[src/rtl/bitno_stage_pkg.sv]
// Shared constants and occupancy-state type for the BitNo stage FIFO.
package bitno_stage_pkg;

  localparam int DEFAULT_BITNO = 7;
  localparam int DEFAULT_DEPTH = 4;

  typedef enum logic [1:0] {
    EMPTY   = 2'd0,
    PARTIAL = 2'd1,
    FULL    = 2'd2
  } occ_state_e;

endpackage

[src/rtl/bitno_stage_fifo.sv]
// First-word-fall-through FIFO that buffers [BitNo:0] words ahead of the
// BitNo stage. InReady depends only on registered pointers, never on OutReady.
module bitno_stage_fifo
  import bitno_stage_pkg::*;
#(
  parameter int BitNo = DEFAULT_BITNO,
  parameter int Depth = DEFAULT_DEPTH,
  localparam int AW   = $clog2(Depth)
) (
  input  logic           Clock,
  input  logic           Reset,
  input  logic           InValid,
  output logic           InReady,
  input  logic [BitNo:0] InData,
  output logic           OutValid,
  input  logic           OutReady,
  output logic [BitNo:0] OutData,
  output logic [AW:0]    Count,
  output logic           Overflow
);

  localparam logic [AW:0] DepthCnt = (AW+1)'(Depth);

  if ((Depth < 2) || ((Depth & (Depth - 1)) != 0)) begin : g_bad_depth
    $error("bitno_stage_fifo: Depth must be a power of two and >= 2");
  end

  logic [Depth-1:0][BitNo:0] mem_q, mem_d;
  logic [AW:0]               wp_q, wp_d;
  logic [AW:0]               rp_q, rp_d;
  logic                      ovf_q, ovf_d;
  logic                      full, empty, wr_en, rd_en;
  occ_state_e                occ;

  always_comb begin
    // Extra wrap bit distinguishes full from empty when the indices match.
    full  = (wp_q[AW] != rp_q[AW]) && (wp_q[AW-1:0] == rp_q[AW-1:0]);
    empty = (wp_q == rp_q);
    wr_en = InValid && !full;
    rd_en = !empty && OutReady;

    mem_d = mem_q;
    if (wr_en) mem_d[wp_q[AW-1:0]] = InData;
    wp_d  = wr_en ? wp_q + 1'b1 : wp_q;
    rp_d  = rd_en ? rp_q + 1'b1 : rp_q;
    ovf_d = ovf_q || (InValid && full);
  end

  always_ff @(posedge Clock) begin
    if (Reset) begin
      mem_q <= '0;
      wp_q  <= '0;
      rp_q  <= '0;
      ovf_q <= 1'b0;
    end else begin
      mem_q <= mem_d;
      wp_q  <= wp_d;
      rp_q  <= rp_d;
      ovf_q <= ovf_d;
    end
  end

  assign InReady  = !full;
  assign OutValid = !empty;
  assign OutData  = mem_q[rp_q[AW-1:0]];
  assign Count    = wp_q - rp_q;
  assign Overflow = ovf_q;

  always_comb begin
    occ = PARTIAL;
    if (Count == '0)           occ = EMPTY;
    else if (Count == DepthCnt) occ = FULL;
  end

  always_ff @(posedge Clock) begin
    if (!Reset) begin
      assert ((occ == FULL) == full);
      assert ((occ == EMPTY) == empty);
    end
  end

endmodule

[config.mk]
export PLATFORM = asap7
export DESIGN_NAME = bitno_stage_fifo
export DESIGN_NICKNAME = d
export VERILOG_FILES = /design/src/rtl/bitno_stage_pkg.sv /design/src/rtl/bitno_stage_fifo.sv
export SDC_FILE = /design/constraint.sdc
export NUM_CORES = 1
export LEC_CHECK = 0
export CAP_MARGIN = 10
export CORE_MARGIN = 1
export CORE_UTILIZATION = 57
export CORNER = TC
export CTS_BUF_LIST = BUFx8_ASAP7_75t_R
export CTS_CLUSTER_SIZE = 8
export DETAILED_ROUTE_END_ITERATION = 6
export DONT_BUFFER_PORTS = 1
export PLACE_DENSITY_LB_ADDON = 0.25
export SYNTH_ARGS = -nofsm -noshare
export SYNTH_HDL_FRONTEND = slang
export SYNTH_SLANG_ARGS = --single-unit
export TNS_END_PERCENT = 5
[constraint.sdc]
# times in ps, capacitances in fF
create_clock -name Clock -period 271 [get_ports Clock]
set_input_delay 54.2 -clock Clock [delete_from_list [all_inputs] [get_ports Clock]]
set_output_delay 54.2 -clock Clock [all_outputs]
set_load 1 [all_outputs]
==> impl_metrics.env, run 1 <==
export IMPL_run_status="complete, but fails checks"
export IMPL_failed_checks="setup timing"
export IMPL_floorplan_initialDensity_pct=58.3
export IMPL_power_per_cell_area_nw_per_um2=12000
export IMPL_grt_pass1_vias=1921
export IMPL_cp_max_fo=28
export IMPL_worstHoldStart="Reset"
export IMPL_floorplan_io_pins=26
export IMPL_post_synth_inst_count=240
export IMPL_area_growth_syn_to_layout_pct=7.48
export IMPL_synthesis_area_per_instance_um2=0.130
export IMPL_power_total_uw=403
export IMPL_critical_path_endpoint_type="output pin"
export IMPL_hold_path_end="mem_q[23]$_SDFFE_PP0P_"
export IMPL_post_detailed_route_via_to_cell_ratio=7.19
export IMPL_timing_clock_skew_ps=1.83
export IMPL_timing_rr_end="mem_q[26]$_SDFFE_PP0P_"
export IMPL_clock_buffer_count_from_cts=5
export IMPL_synth_compound_area_share_pct=24.2
export IMPL_post_route_cells_drive_above_1_share_pct=35.7
export IMPL_cts_max_path_buffers=2
export IMPL_grt_max_degree=29
export IMPL_synth_yosys_warnings=1
export IMPL_floorplan_core_area_um2=53.5
export IMPL_hold_depth=2
export IMPL_yosys_area_top_type_share_pct=36.5
export IMPL_final_core_util_pct=62.6
export IMPL_gr_total_overflow=0
export IMPL_die_y_um=9.40
export IMPL_finish_net_count=256
export IMPL_antenna_diode_count=0
export IMPL_cts_root_buffer_cell="BUFx8"
export IMPL_clk_pin_slew_ps=15
export IMPL_worst_ep_required_time_ps=217
export IMPL_endpoints_failing_setup=9
export IMPL_vdd_drop_max_mv=3.99
export IMPL_detailedPlacementHpwl_um=400
export IMPL_cp_start_kind="register"
export IMPL_synth_cells_most_frequent="39 x DFFHQNx1, 28 x AO21x1, 21 x AND3x1"
export IMPL_synth_async_reset_ratio_pct=0
export IMPL_count_of_non_filler_cells_in_the_finished_layout=298
export IMPL_tritoncts="built"
export IMPL_post_synth_num_cell_types=30
export IMPL_synth_top_cells_by_area="DFFHQNx1 36%, AO21x1 7.9%, OA211x2 6.0%"
export IMPL_synth_simple_gate_area_share_pct=27.3
export IMPL_ctsHoldBuffers=0
export IMPL_grt_usage_pct=8.77
export IMPL_post_route_period_util_pct=102
export IMPL_synth_ff_latch_count=39
export IMPL_post_route_minimum_period_ps=275
export IMPL_drt_antenna_violating_nets=0
export IMPL_htree_levels=2
export IMPL_synth_cell_area_um2=31.2
export IMPL_totalWireLength_um=594
export IMPL_finalWorstSetupSlack_ps=-4.22
export IMPL_power_static_leakage_uw=0.0335
export IMPL_synth_fa_ha_area_share_pct=0.655
export IMPL_maxClockFrequency_mhz=3630
export IMPL_worstRegToRegCells=6
export IMPL_ys_dominant_reg_cell="DFFHQNx1"
export IMPL_insertion_delay_ps=47
export IMPL_floorplan_die_width_um=9.40
export IMPL_number_of_violations_reported_at_the_end_of_detailed_routing_iteration_0=54
export IMPL_tightest_slew_ps=111
export IMPL_slew_viol_final=0
export IMPL_placedInstanceArea_um2=31.8
export IMPL_rrSetupSlack_ps=8
export IMPL_crit_path_buffers_inverters=1
export IMPL_grt_pass1_wl_um=957
export IMPL_syn_nets=253
export IMPL_timing_hold_violations_final=0
export IMPL_synth_comb_area_leader="simple AND/OR/NAND/NOR gates"
export IMPL_residual_drc_count=0
export IMPL_gp_congestion=0.530
export IMPL_cts_sinks=39
export IMPL_dp_cell_count=285
export IMPL_worst_path_largest_cell_delay_ps=59
export IMPL_worst_path_max_delay_cell="DFFHQNx1"
export IMPL_wl_per_cell_um=1.99
export IMPL_synthMostInstantiatedCell="DFFHQNx1"
export IMPL_worst_slew_margin_relative_to_its_limit_pct=65.4
export IMPL_die_area_um2=88.3
export IMPL_synth_yosys_seq_area_share_pct=36.5
export IMPL_synth_xor_area_share_pct=3.09
export IMPL_placementRows=27
export IMPL_grt_setup_unrepaired="yes"
export IMPL_final_cell_area_um2=33.5
export IMPL_synth_area_leader_cell="DFFHQNx1"
export IMPL_layout_filler_cells=286
export IMPL_critical_path_cell_chain="BUFx10 -> NAND2x1 -> OA211x2 -> AO21x1"
export IMPL_port_buffers=0
export IMPL_iteration_count_of_the_initial_detailed_routing_pass=3
export IMPL_worstReg2RegStart="rp_q[0]$_SDFFE_PP0P_"
export IMPL_totalNegativeSetupSlack_ps=-15.7
export IMPL_holdCritPathClass="in -> reg"
export IMPL_route_vias_total=2144
export IMPL_critical_path_top_delay_family="compound AO/OA/AOI/OAI gates"
export IMPL_maxCapViolations=0
export IMPL_wp_data_arrival_ps=221
export IMPL_critical_path_class="reg -> out"
metal layers:
layer  part of all wire, %  wire, um  track usage (%)
M7                       0         0                0
M6                       0         0                0
M5                     3.4        20             2.68
M4                      11        63             2.79
M3                      46       276             17.0
M2                      39       233             20.2
cell usage in the layout (no fill, tap or decap), types with 2 or more instances in the layout:
master	instances
OR2x2	8
AO21x1	28
BUFx6f	2
NOR3x1	8
AND2x2	10
NAND2x2	2
OA211x2	16
XNOR2x2	3
AND3x1	21
OAI21x1	10
AO21x2	16
NAND2x1	11
INVx1	15
OR3x1	4
DFFHQNx1	39
BUFx8	5
BUFx3	9
XOR2x2	3
INVx2	4
NOR2x1	18
area by class of cell:
class / count / area (um^2) / area share (%)
clock inverter: 3 / 0.146 / 0.435
timing repair inverter: 1 / 0.0583 / 0.174
multi-input combinational: 166 / 17.2 / 51.4
clock buffer: 5 / 0.875 / 2.61
sequential: 39 / 11.4 / 33.9
tap: 54 / 1.57 / 4.70
timing repair buffer: 13 / 1.40 / 4.18
inverter: 17 / 0.860 / 2.57
power by group:
group	internal [uW]	total [uW]	switching [uW]
Clock	65.1	122	57.3
Sequential	184	192	7.84
Combinational	40.9	88.2	47.3
Total	290	403	112
per-stage QoR:
| stage | worst slack [ps] | hold slack, ps |
|---|---|---|
| after detailed placement | 23.4 | 70.2 |
| final | -4.22 | 19.2 |
| after global routing | -9.58 | 18.2 |
| after global placement | 25.7 | 70.0 |
| after CTS | -3.43 | 20.0 |
| after floorplan | 10.5 | 65.6 |
what timing repair did:
action	4_1_cts	5_1_grt
setup buffers	4	0
cloned	1	0
resized for setup	7	2
endpoints found under the setup margin	11	20
pin swaps	2	3
kinds of logic (layout without fill, tap and decap cells):
family	after synthesis	after routing
adder cells (fa/ha/maj)	1	1
XOR/XNOR	6	6
buffers and inverters	35	39
AND/OR/NAND/NOR	86	86
flip-flops	39	39
AO/OA/AOI/OAI	73	73
flip-flops by register name, summed over array words and instances (netlist names):
register	count
Overflow	1
mem_q	32
rp_q	3
wp_q	3
worst max path at each step:
stage                                 to  cells after the start  slack, ps                  from
floorplan           wp_q[0]$_SDFFE_PP0P_                      7         11  rp_q[1]$_SDFFE_PP0P_
global placement                 InReady                      4         26  rp_q[0]$_SDFFE_PP0P_
detailed placement            OutData[6]                      4         23  rp_q[1]$_SDFFE_PP0P_
CTS                             Count[2]                      3         -3  rp_q[1]$_SDFFE_PP0P_
global route                    Count[2]                      3        -10  rp_q[1]$_SDFFE_PP0P_
finish                        OutData[0]                      4         -4  rp_q[1]$_SDFFE_PP0P_
(Power assumes the default switching activity.)
==> run 2, diff against run 1 <==
--- a/config.mk
+++ b/config.mk
@@ -14,6 +14,7 @@
 export DETAILED_ROUTE_END_ITERATION = 6
 export DONT_BUFFER_PORTS = 1
 export PLACE_DENSITY_LB_ADDON = 0.25
+export SETUP_SLACK_MARGIN = 50.0
 export SYNTH_ARGS = -nofsm -noshare
 export SYNTH_HDL_FRONTEND = slang
 export SYNTH_SLANG_ARGS = --single-unit
==> impl_metrics.env, run 2 (synthesis gave the netlist of run 1 again) <==
export IMPL_clock_buffer_count_from_cts=5
export IMPL_wl_per_cell_um=1.95
export IMPL_layout_filler_cells=294
export IMPL_seq_area_um2=11.4
export IMPL_grt_max_degree=29
export IMPL_run_status="complete, but fails checks"
export IMPL_grt_pass1_wl_um=931
export IMPL_post_route_minimum_period_ps=275
export IMPL_area_growth_syn_to_layout_pct=9.07
export IMPL_power_static_leakage_uw=0.0350
export IMPL_netSwitchingPower_uw=111
export IMPL_timing_clock_skew_ps=2.15
export IMPL_tightest_slew_ps=124
export IMPL_largest_reg_flops=32
export IMPL_cts_root_buffer_cell="BUFx8"
export IMPL_power_frac_clock_pct=34.4
export IMPL_floorplan_initialDensity_pct=58.3
export IMPL_number_of_violations_reported_at_the_end_of_detailed_routing_iteration_0=21
export IMPL_count_of_non_filler_cells_in_the_finished_layout=297
export IMPL_timing_hold_violations_final=0
export IMPL_holdCritPathClass="in -> reg"
export IMPL_share_comb_of_total_power_pct=20.3
export IMPL_vdd_drop_max_mv=4.01
export IMPL_die_y_um=9.40
export IMPL_p_int_uw=311
export IMPL_slew_viol_final=0
export IMPL_cts_max_path_buffers=2
export IMPL_largest_register="mem_q"
export IMPL_mostFrequentLayoutCells="39 x DFFHQNx1, 28 x AO21x1, 19 x AND3x1"
export IMPL_worst_slew_margin_relative_to_its_limit_pct=61.2
export IMPL_finish_net_count=255
export IMPL_multi_input_comb_area_um2=17.3
export IMPL_grt_setup_unrepaired="yes"
export IMPL_detailedPlacementHpwl_um=396
export IMPL_floorplan_io_pins=26
export IMPL_clk_pin_slew_ps=16
export IMPL_post_route_cells_drive_above_1_share_pct=36.2
export IMPL_port_buffers=0
export IMPL_antenna_diode_count=0
export IMPL_netSwitchingFraction_pct=26.3
export IMPL_drt_antenna_violating_nets=0
export IMPL_grt_usage_pct=8.44
export IMPL_dp_cell_count=286
export IMPL_gr_total_overflow=0
export IMPL_worst_ep_required_time_ps=217
export IMPL_insertion_delay_ps=47
export IMPL_tritoncts="built"
export IMPL_floorplan_core_area_um2=53.5
export IMPL_cp_start_kind="register"
export IMPL_share_seq_of_total_power_pct=45.3
export IMPL_critical_path_class="reg -> out"
export IMPL_ctsHoldBuffers=0
export IMPL_totalWireLength_um=579
export IMPL_wp_data_arrival_ps=221
export IMPL_power_total_uw=422
export IMPL_reg_largest_list="mem_q x32, rp_q x3, wp_q x3"
export IMPL_gp_congestion=0.521
export IMPL_cts_sinks=39
export IMPL_maxClockFrequency_mhz=3630
export IMPL_placementRows=27
export IMPL_post_route_period_util_pct=102
export IMPL_floorplan_die_width_um=9.40
export IMPL_failed_checks="setup timing"
export IMPL_endpoints_failing_setup=8
export IMPL_maxCapViolations=0
export IMPL_htree_levels=2
export IMPL_die_area_um2=88.3
export IMPL_route_vias_total=2006
export IMPL_grt_pass1_vias=1893
export IMPL_critical_path_endpoint_type="output pin"
export IMPL_iteration_count_of_the_initial_detailed_routing_pass=3
export IMPL_power_per_cell_area_nw_per_um2=12400
export IMPL_post_detailed_route_via_to_cell_ratio=6.75
export IMPL_mostFrequentLayoutCell="DFFHQNx1"
export IMPL_residual_drc_count=0
export IMPL_finalWorstSetupSlack_ps=-4.41
export IMPL_cp_max_fo=28
run 2: changes by cell type in the layout (fill, tap and decap cells not counted):
cell     delta
BUFx3       -3
INVx2       -3
AND3x1      -2
AND3x2      +2
BUFx6f      +2
BUFx8       +2
BUFx12f     +1
BUFx4f      -1
INVx6       +1
run 2: path summary, 6_finish.rpt:
kind | from | to | slack (ps) | depth (start not counted)
worst max-delay path | rp_q[1]$_SDFFE_PP0P_ | Count[2] | -4 | 3
worst min-delay path | Reset | mem_q[16]$_SDFFE_PP0P_ | 21 | 2
worst max register to register | rp_q[0]$_SDFFE_PP0P_ | mem_q[29]$_SDFFE_PP0P_ | 23 | 6
worst min register to register | mem_q[16]$_SDFFE_PP0P_ | mem_q[16]$_SDFFE_PP0P_ | 72 | 2
run 2: metal layers:
layer	up-vias	part of all wire (%)	wire length [um]	GRT usage, %
M6	0	0	0	0
M5	0	3.8	22	2.92
M1	812	-	-	-
M2	1064	43	248	20.7
M3	106	44	252	15.0
M4	24	9.5	55	2.75
M7	-	0	0	0
run 2: area by class of cell:
class                           count  share of cell area (%)
Inverter                           17                    2.49
Clock buffer                        7                    3.60
Timing Repair Buffer               12                    4.63
Timing Repair inverter              1                   0.343
Tap cell                           54                    4.63
Clock inverter                      1                   0.129
Multi-Input combinational cell    166                    50.8
Sequential cell                    39                    33.4
run 2: power by group through the flow:
stage          Combinational [uW]  Clock (uW)  Sequential, uW
6_report                     85.6         146             191
5_1_grt                      90.0         150             192
4_1_cts                      86.3         146             192
3_5_place_dp                 82.3           0             197
3_3_place_gp                 81.7           0             197
2_1_floorplan                77.3           0             197
run 2: per-stage QoR:
stage	util [%]	setup slack [ps]	TNS (ps)	hold slack [ps]	instance area [um^2]
after detailed placement	59.6	22.9	0	71.6	31.9
after floorplan	-	15.8	0	65.6	31.2
final	63.5	-4.41	-20.2	21.1	34.0
after CTS	63.5	-3.89	-18.5	20.1	34.0
after global routing	63.5	-11.0	-83.9	20.4	34.0
after global placement	59.6	26.6	0	71.8	31.9
run 2: critical path: stages, from the launching register on:
cell and delay (ps):
DFFHQNx1 60, BUFx10 39, FAx1 31, XNOR2x2 43
run 2: what timing repair did:
| item | in CTS | in global routing |
|---|---|---|
| pin swaps | 23 | 21 |
| gates resized for setup | 19 | 1 |
| setup buffers | 2 | 0 |
| cloned | 1 | 0 |
| endpoints found under the setup margin | 47 | 49 |
==> run 3, diff against run 2 <==
--- a/config.mk
+++ b/config.mk
@@ -14,7 +14,7 @@
 export DETAILED_ROUTE_END_ITERATION = 6
 export DONT_BUFFER_PORTS = 1
 export PLACE_DENSITY_LB_ADDON = 0.25
-export SETUP_SLACK_MARGIN = 50.0
+export SETUP_SLACK_MARGIN = 40.0
 export SYNTH_ARGS = -nofsm -noshare
 export SYNTH_HDL_FRONTEND = slang
 export SYNTH_SLANG_ARGS = --single-unit
==> impl_metrics.env, run 3 (synthesis gave the netlist of run 1 again) <==
export IMPL_run_status="complete, but fails checks"
export IMPL_failed_checks="setup timing"
export IMPL_slew_viol_final=0
export IMPL_die_area_um2=88.3
export IMPL_die_y_um=9.40
export IMPL_gp_congestion=0.521
export IMPL_critical_path_class="reg -> out"
export IMPL_route_m4_wl_um=54
export IMPL_m2_length_um=249
export IMPL_endpoints_failing_setup=8
export IMPL_route_vias_total=2008
export IMPL_final_core_util_pct=63.5
export IMPL_placementRows=27
export IMPL_port_buffers=0
export IMPL_worst_ep_required_time_ps=217
export IMPL_antenna_diode_count=0
export IMPL_grt_pass1_vias=1896
export IMPL_crit_path_buffers_inverters=1
export IMPL_holdCritPathClass="in -> reg"
export IMPL_critical_path_cell_chain="BUFx10 -> FAx1 -> XNOR2x2"
export IMPL_post_route_period_util_pct=102
export IMPL_floorplan_die_width_um=9.40
export IMPL_area_growth_syn_to_layout_pct=9.07
export IMPL_netSwitchingPower_uw=111
export IMPL_vdd_drop_max_mv=4.01
export IMPL_share_comb_of_total_power_pct=20.3
export IMPL_timing_hold_violations_final=0
export IMPL_iteration_count_of_the_initial_detailed_routing_pass=3
export IMPL_drt_antenna_violating_nets=0
export IMPL_power_per_cell_area_nw_per_um2=12400
export IMPL_totalWireLength_um=580
export IMPL_worst_path_largest_cell_delay_ps=60
export IMPL_p_int_uw=311
export IMPL_number_of_violations_reported_at_the_end_of_detailed_routing_iteration_0=27
export IMPL_grt_pass1_wl_um=933
export IMPL_wl_per_cell_um=1.95
export IMPL_worst_path_max_delay_cell="DFFHQNx1"
export IMPL_cp_start_kind="register"
export IMPL_power_frac_clock_pct=34.5
export IMPL_finalWorstSetupSlack_ps=-4.99
export IMPL_residual_drc_count=0
export IMPL_cts_sinks=39
export IMPL_insertion_delay_ps=47
export IMPL_cp_max_fo=28
export IMPL_cts_root_buffer_cell="BUFx8"
export IMPL_count_of_non_filler_cells_in_the_finished_layout=297
export IMPL_grt_max_degree=29
export IMPL_worst_slew_margin_relative_to_its_limit_pct=61.5
export IMPL_reg_largest_list="mem_q x32, rp_q x3, wp_q x3"
export IMPL_grt_setup_unrepaired="yes"
export IMPL_detailedPlacementHpwl_um=396
export IMPL_ctsHoldBuffers=0
export IMPL_grt_usage_pct=8.43
export IMPL_timing_clock_skew_ps=2.14
export IMPL_floorplan_io_pins=26
export IMPL_finish_net_count=255
export IMPL_largest_reg_flops=32
export IMPL_floorplan_core_area_um2=53.5
export IMPL_maxCapViolations=0
export IMPL_clock_buffer_count_from_cts=5
export IMPL_post_route_minimum_period_ps=276
export IMPL_largest_register="mem_q"
export IMPL_power_static_leakage_uw=0.0350
export IMPL_post_route_cells_drive_above_1_share_pct=36.2
export IMPL_gr_total_overflow=0
export IMPL_share_seq_of_total_power_pct=45.3
export IMPL_htree_levels=2
export IMPL_floorplan_initialDensity_pct=58.3
export IMPL_final_cell_area_um2=34.0
export IMPL_tightest_slew_ps=123
export IMPL_placedInstanceArea_um2=31.9
export IMPL_totalNegativeSetupSlack_ps=-22.8
export IMPL_mostFrequentLayoutCells="39 x DFFHQNx1, 28 x AO21x1, 19 x AND3x1"
export IMPL_critical_path_endpoint_type="output pin"
export IMPL_maxClockFrequency_mhz=3620
export IMPL_tritoncts="built"
export IMPL_wl_m3_um=254
export IMPL_mostFrequentLayoutCell="DFFHQNx1"
export IMPL_clk_pin_slew_ps=16
export IMPL_post_detailed_route_via_to_cell_ratio=6.76
export IMPL_wp_data_arrival_ps=222
export IMPL_critical_path_top_delay_family="flip-flops"
export IMPL_dp_cell_count=286
export IMPL_cts_max_path_buffers=2
export IMPL_netSwitchingFraction_pct=26.4
-- run 3: stage by stage --
step	power, uW	hold WS, ps	worst slack [ps]
2_1_floorplan	274	65.6	15.8
3_3_place_gp	278	71.8	26.6
3_5_place_dp	279	71.6	22.9
4_1_cts	424	20.1	-3.89
5_1_grt	432	20.4	-11.0
6_report	423	21.0	-4.99
-- run 3: worst register-to-register path, stage by stage (launching register included) --
cell      delay, ps
DFFHQNx1         63
XOR2x2           51
NOR3x2           22
BUFx6f           26
BUFx12f          21
OA211x2          35
AO21x2           26
-- run 3: timing repair --
item	CTS	global route
setup buffers	2	0
resized for setup	18	2
endpoints found under the setup margin	38	48
cloned	1	0
pin swaps	16	17
-- run 3: routing by layer --
metal | share of wire, % | GRT usage (%) | vias up
M7 | 0 | 0 | -
M6 | 0 | 0 | 0
M5 | 3.6 | 2.92 | 0
M4 | 9.3 | 2.75 | 20
M3 | 44 | 15.1 | 100
M2 | 43 | 20.5 | 1076
M1 | - | - | 812
-- run 3: cell type report --
class,instances,area (um^2)
Fill cell,294,19.5
Multi-Input combinational cell,166,17.3
Sequential cell,39,11.4
Timing Repair Buffer,12,1.57
Tap cell,54,1.57
Clock buffer,7,1.22
Inverter,17,0.846
Timing Repair inverter,1,0.117
Clock inverter,1,0.0437
-- run 3: power groups by stage --
stage / Sequential (uW) / Combinational [uW] / Clock [uW]
3_5_place_dp: 197 / 82.3 / 0
5_1_grt: 192 / 90.0 / 150
2_1_floorplan: 197 / 77.3 / 0
6_report: 191 / 85.6 / 146
3_3_place_gp: 197 / 81.7 / 0
4_1_cts: 192 / 86.2 / 146
-- run 3: path summary, 6_finish.rpt --
| path | startpoint | end | slack, ps | cells past startpoint |
|---|---|---|---|---|
| max | rp_q[1]$_SDFFE_PP0P_ | Count[2] | -5 | 3 |
| min | Reset | mem_q[16]$_SDFFE_PP0P_ | 21 | 2 |
| max reg2reg | rp_q[0]$_SDFFE_PP0P_ | mem_q[29]$_SDFFE_PP0P_ | 23 | 6 |
| min reg2reg | mem_q[16]$_SDFFE_PP0P_ | mem_q[16]$_SDFFE_PP0P_ | 72 | 2 |
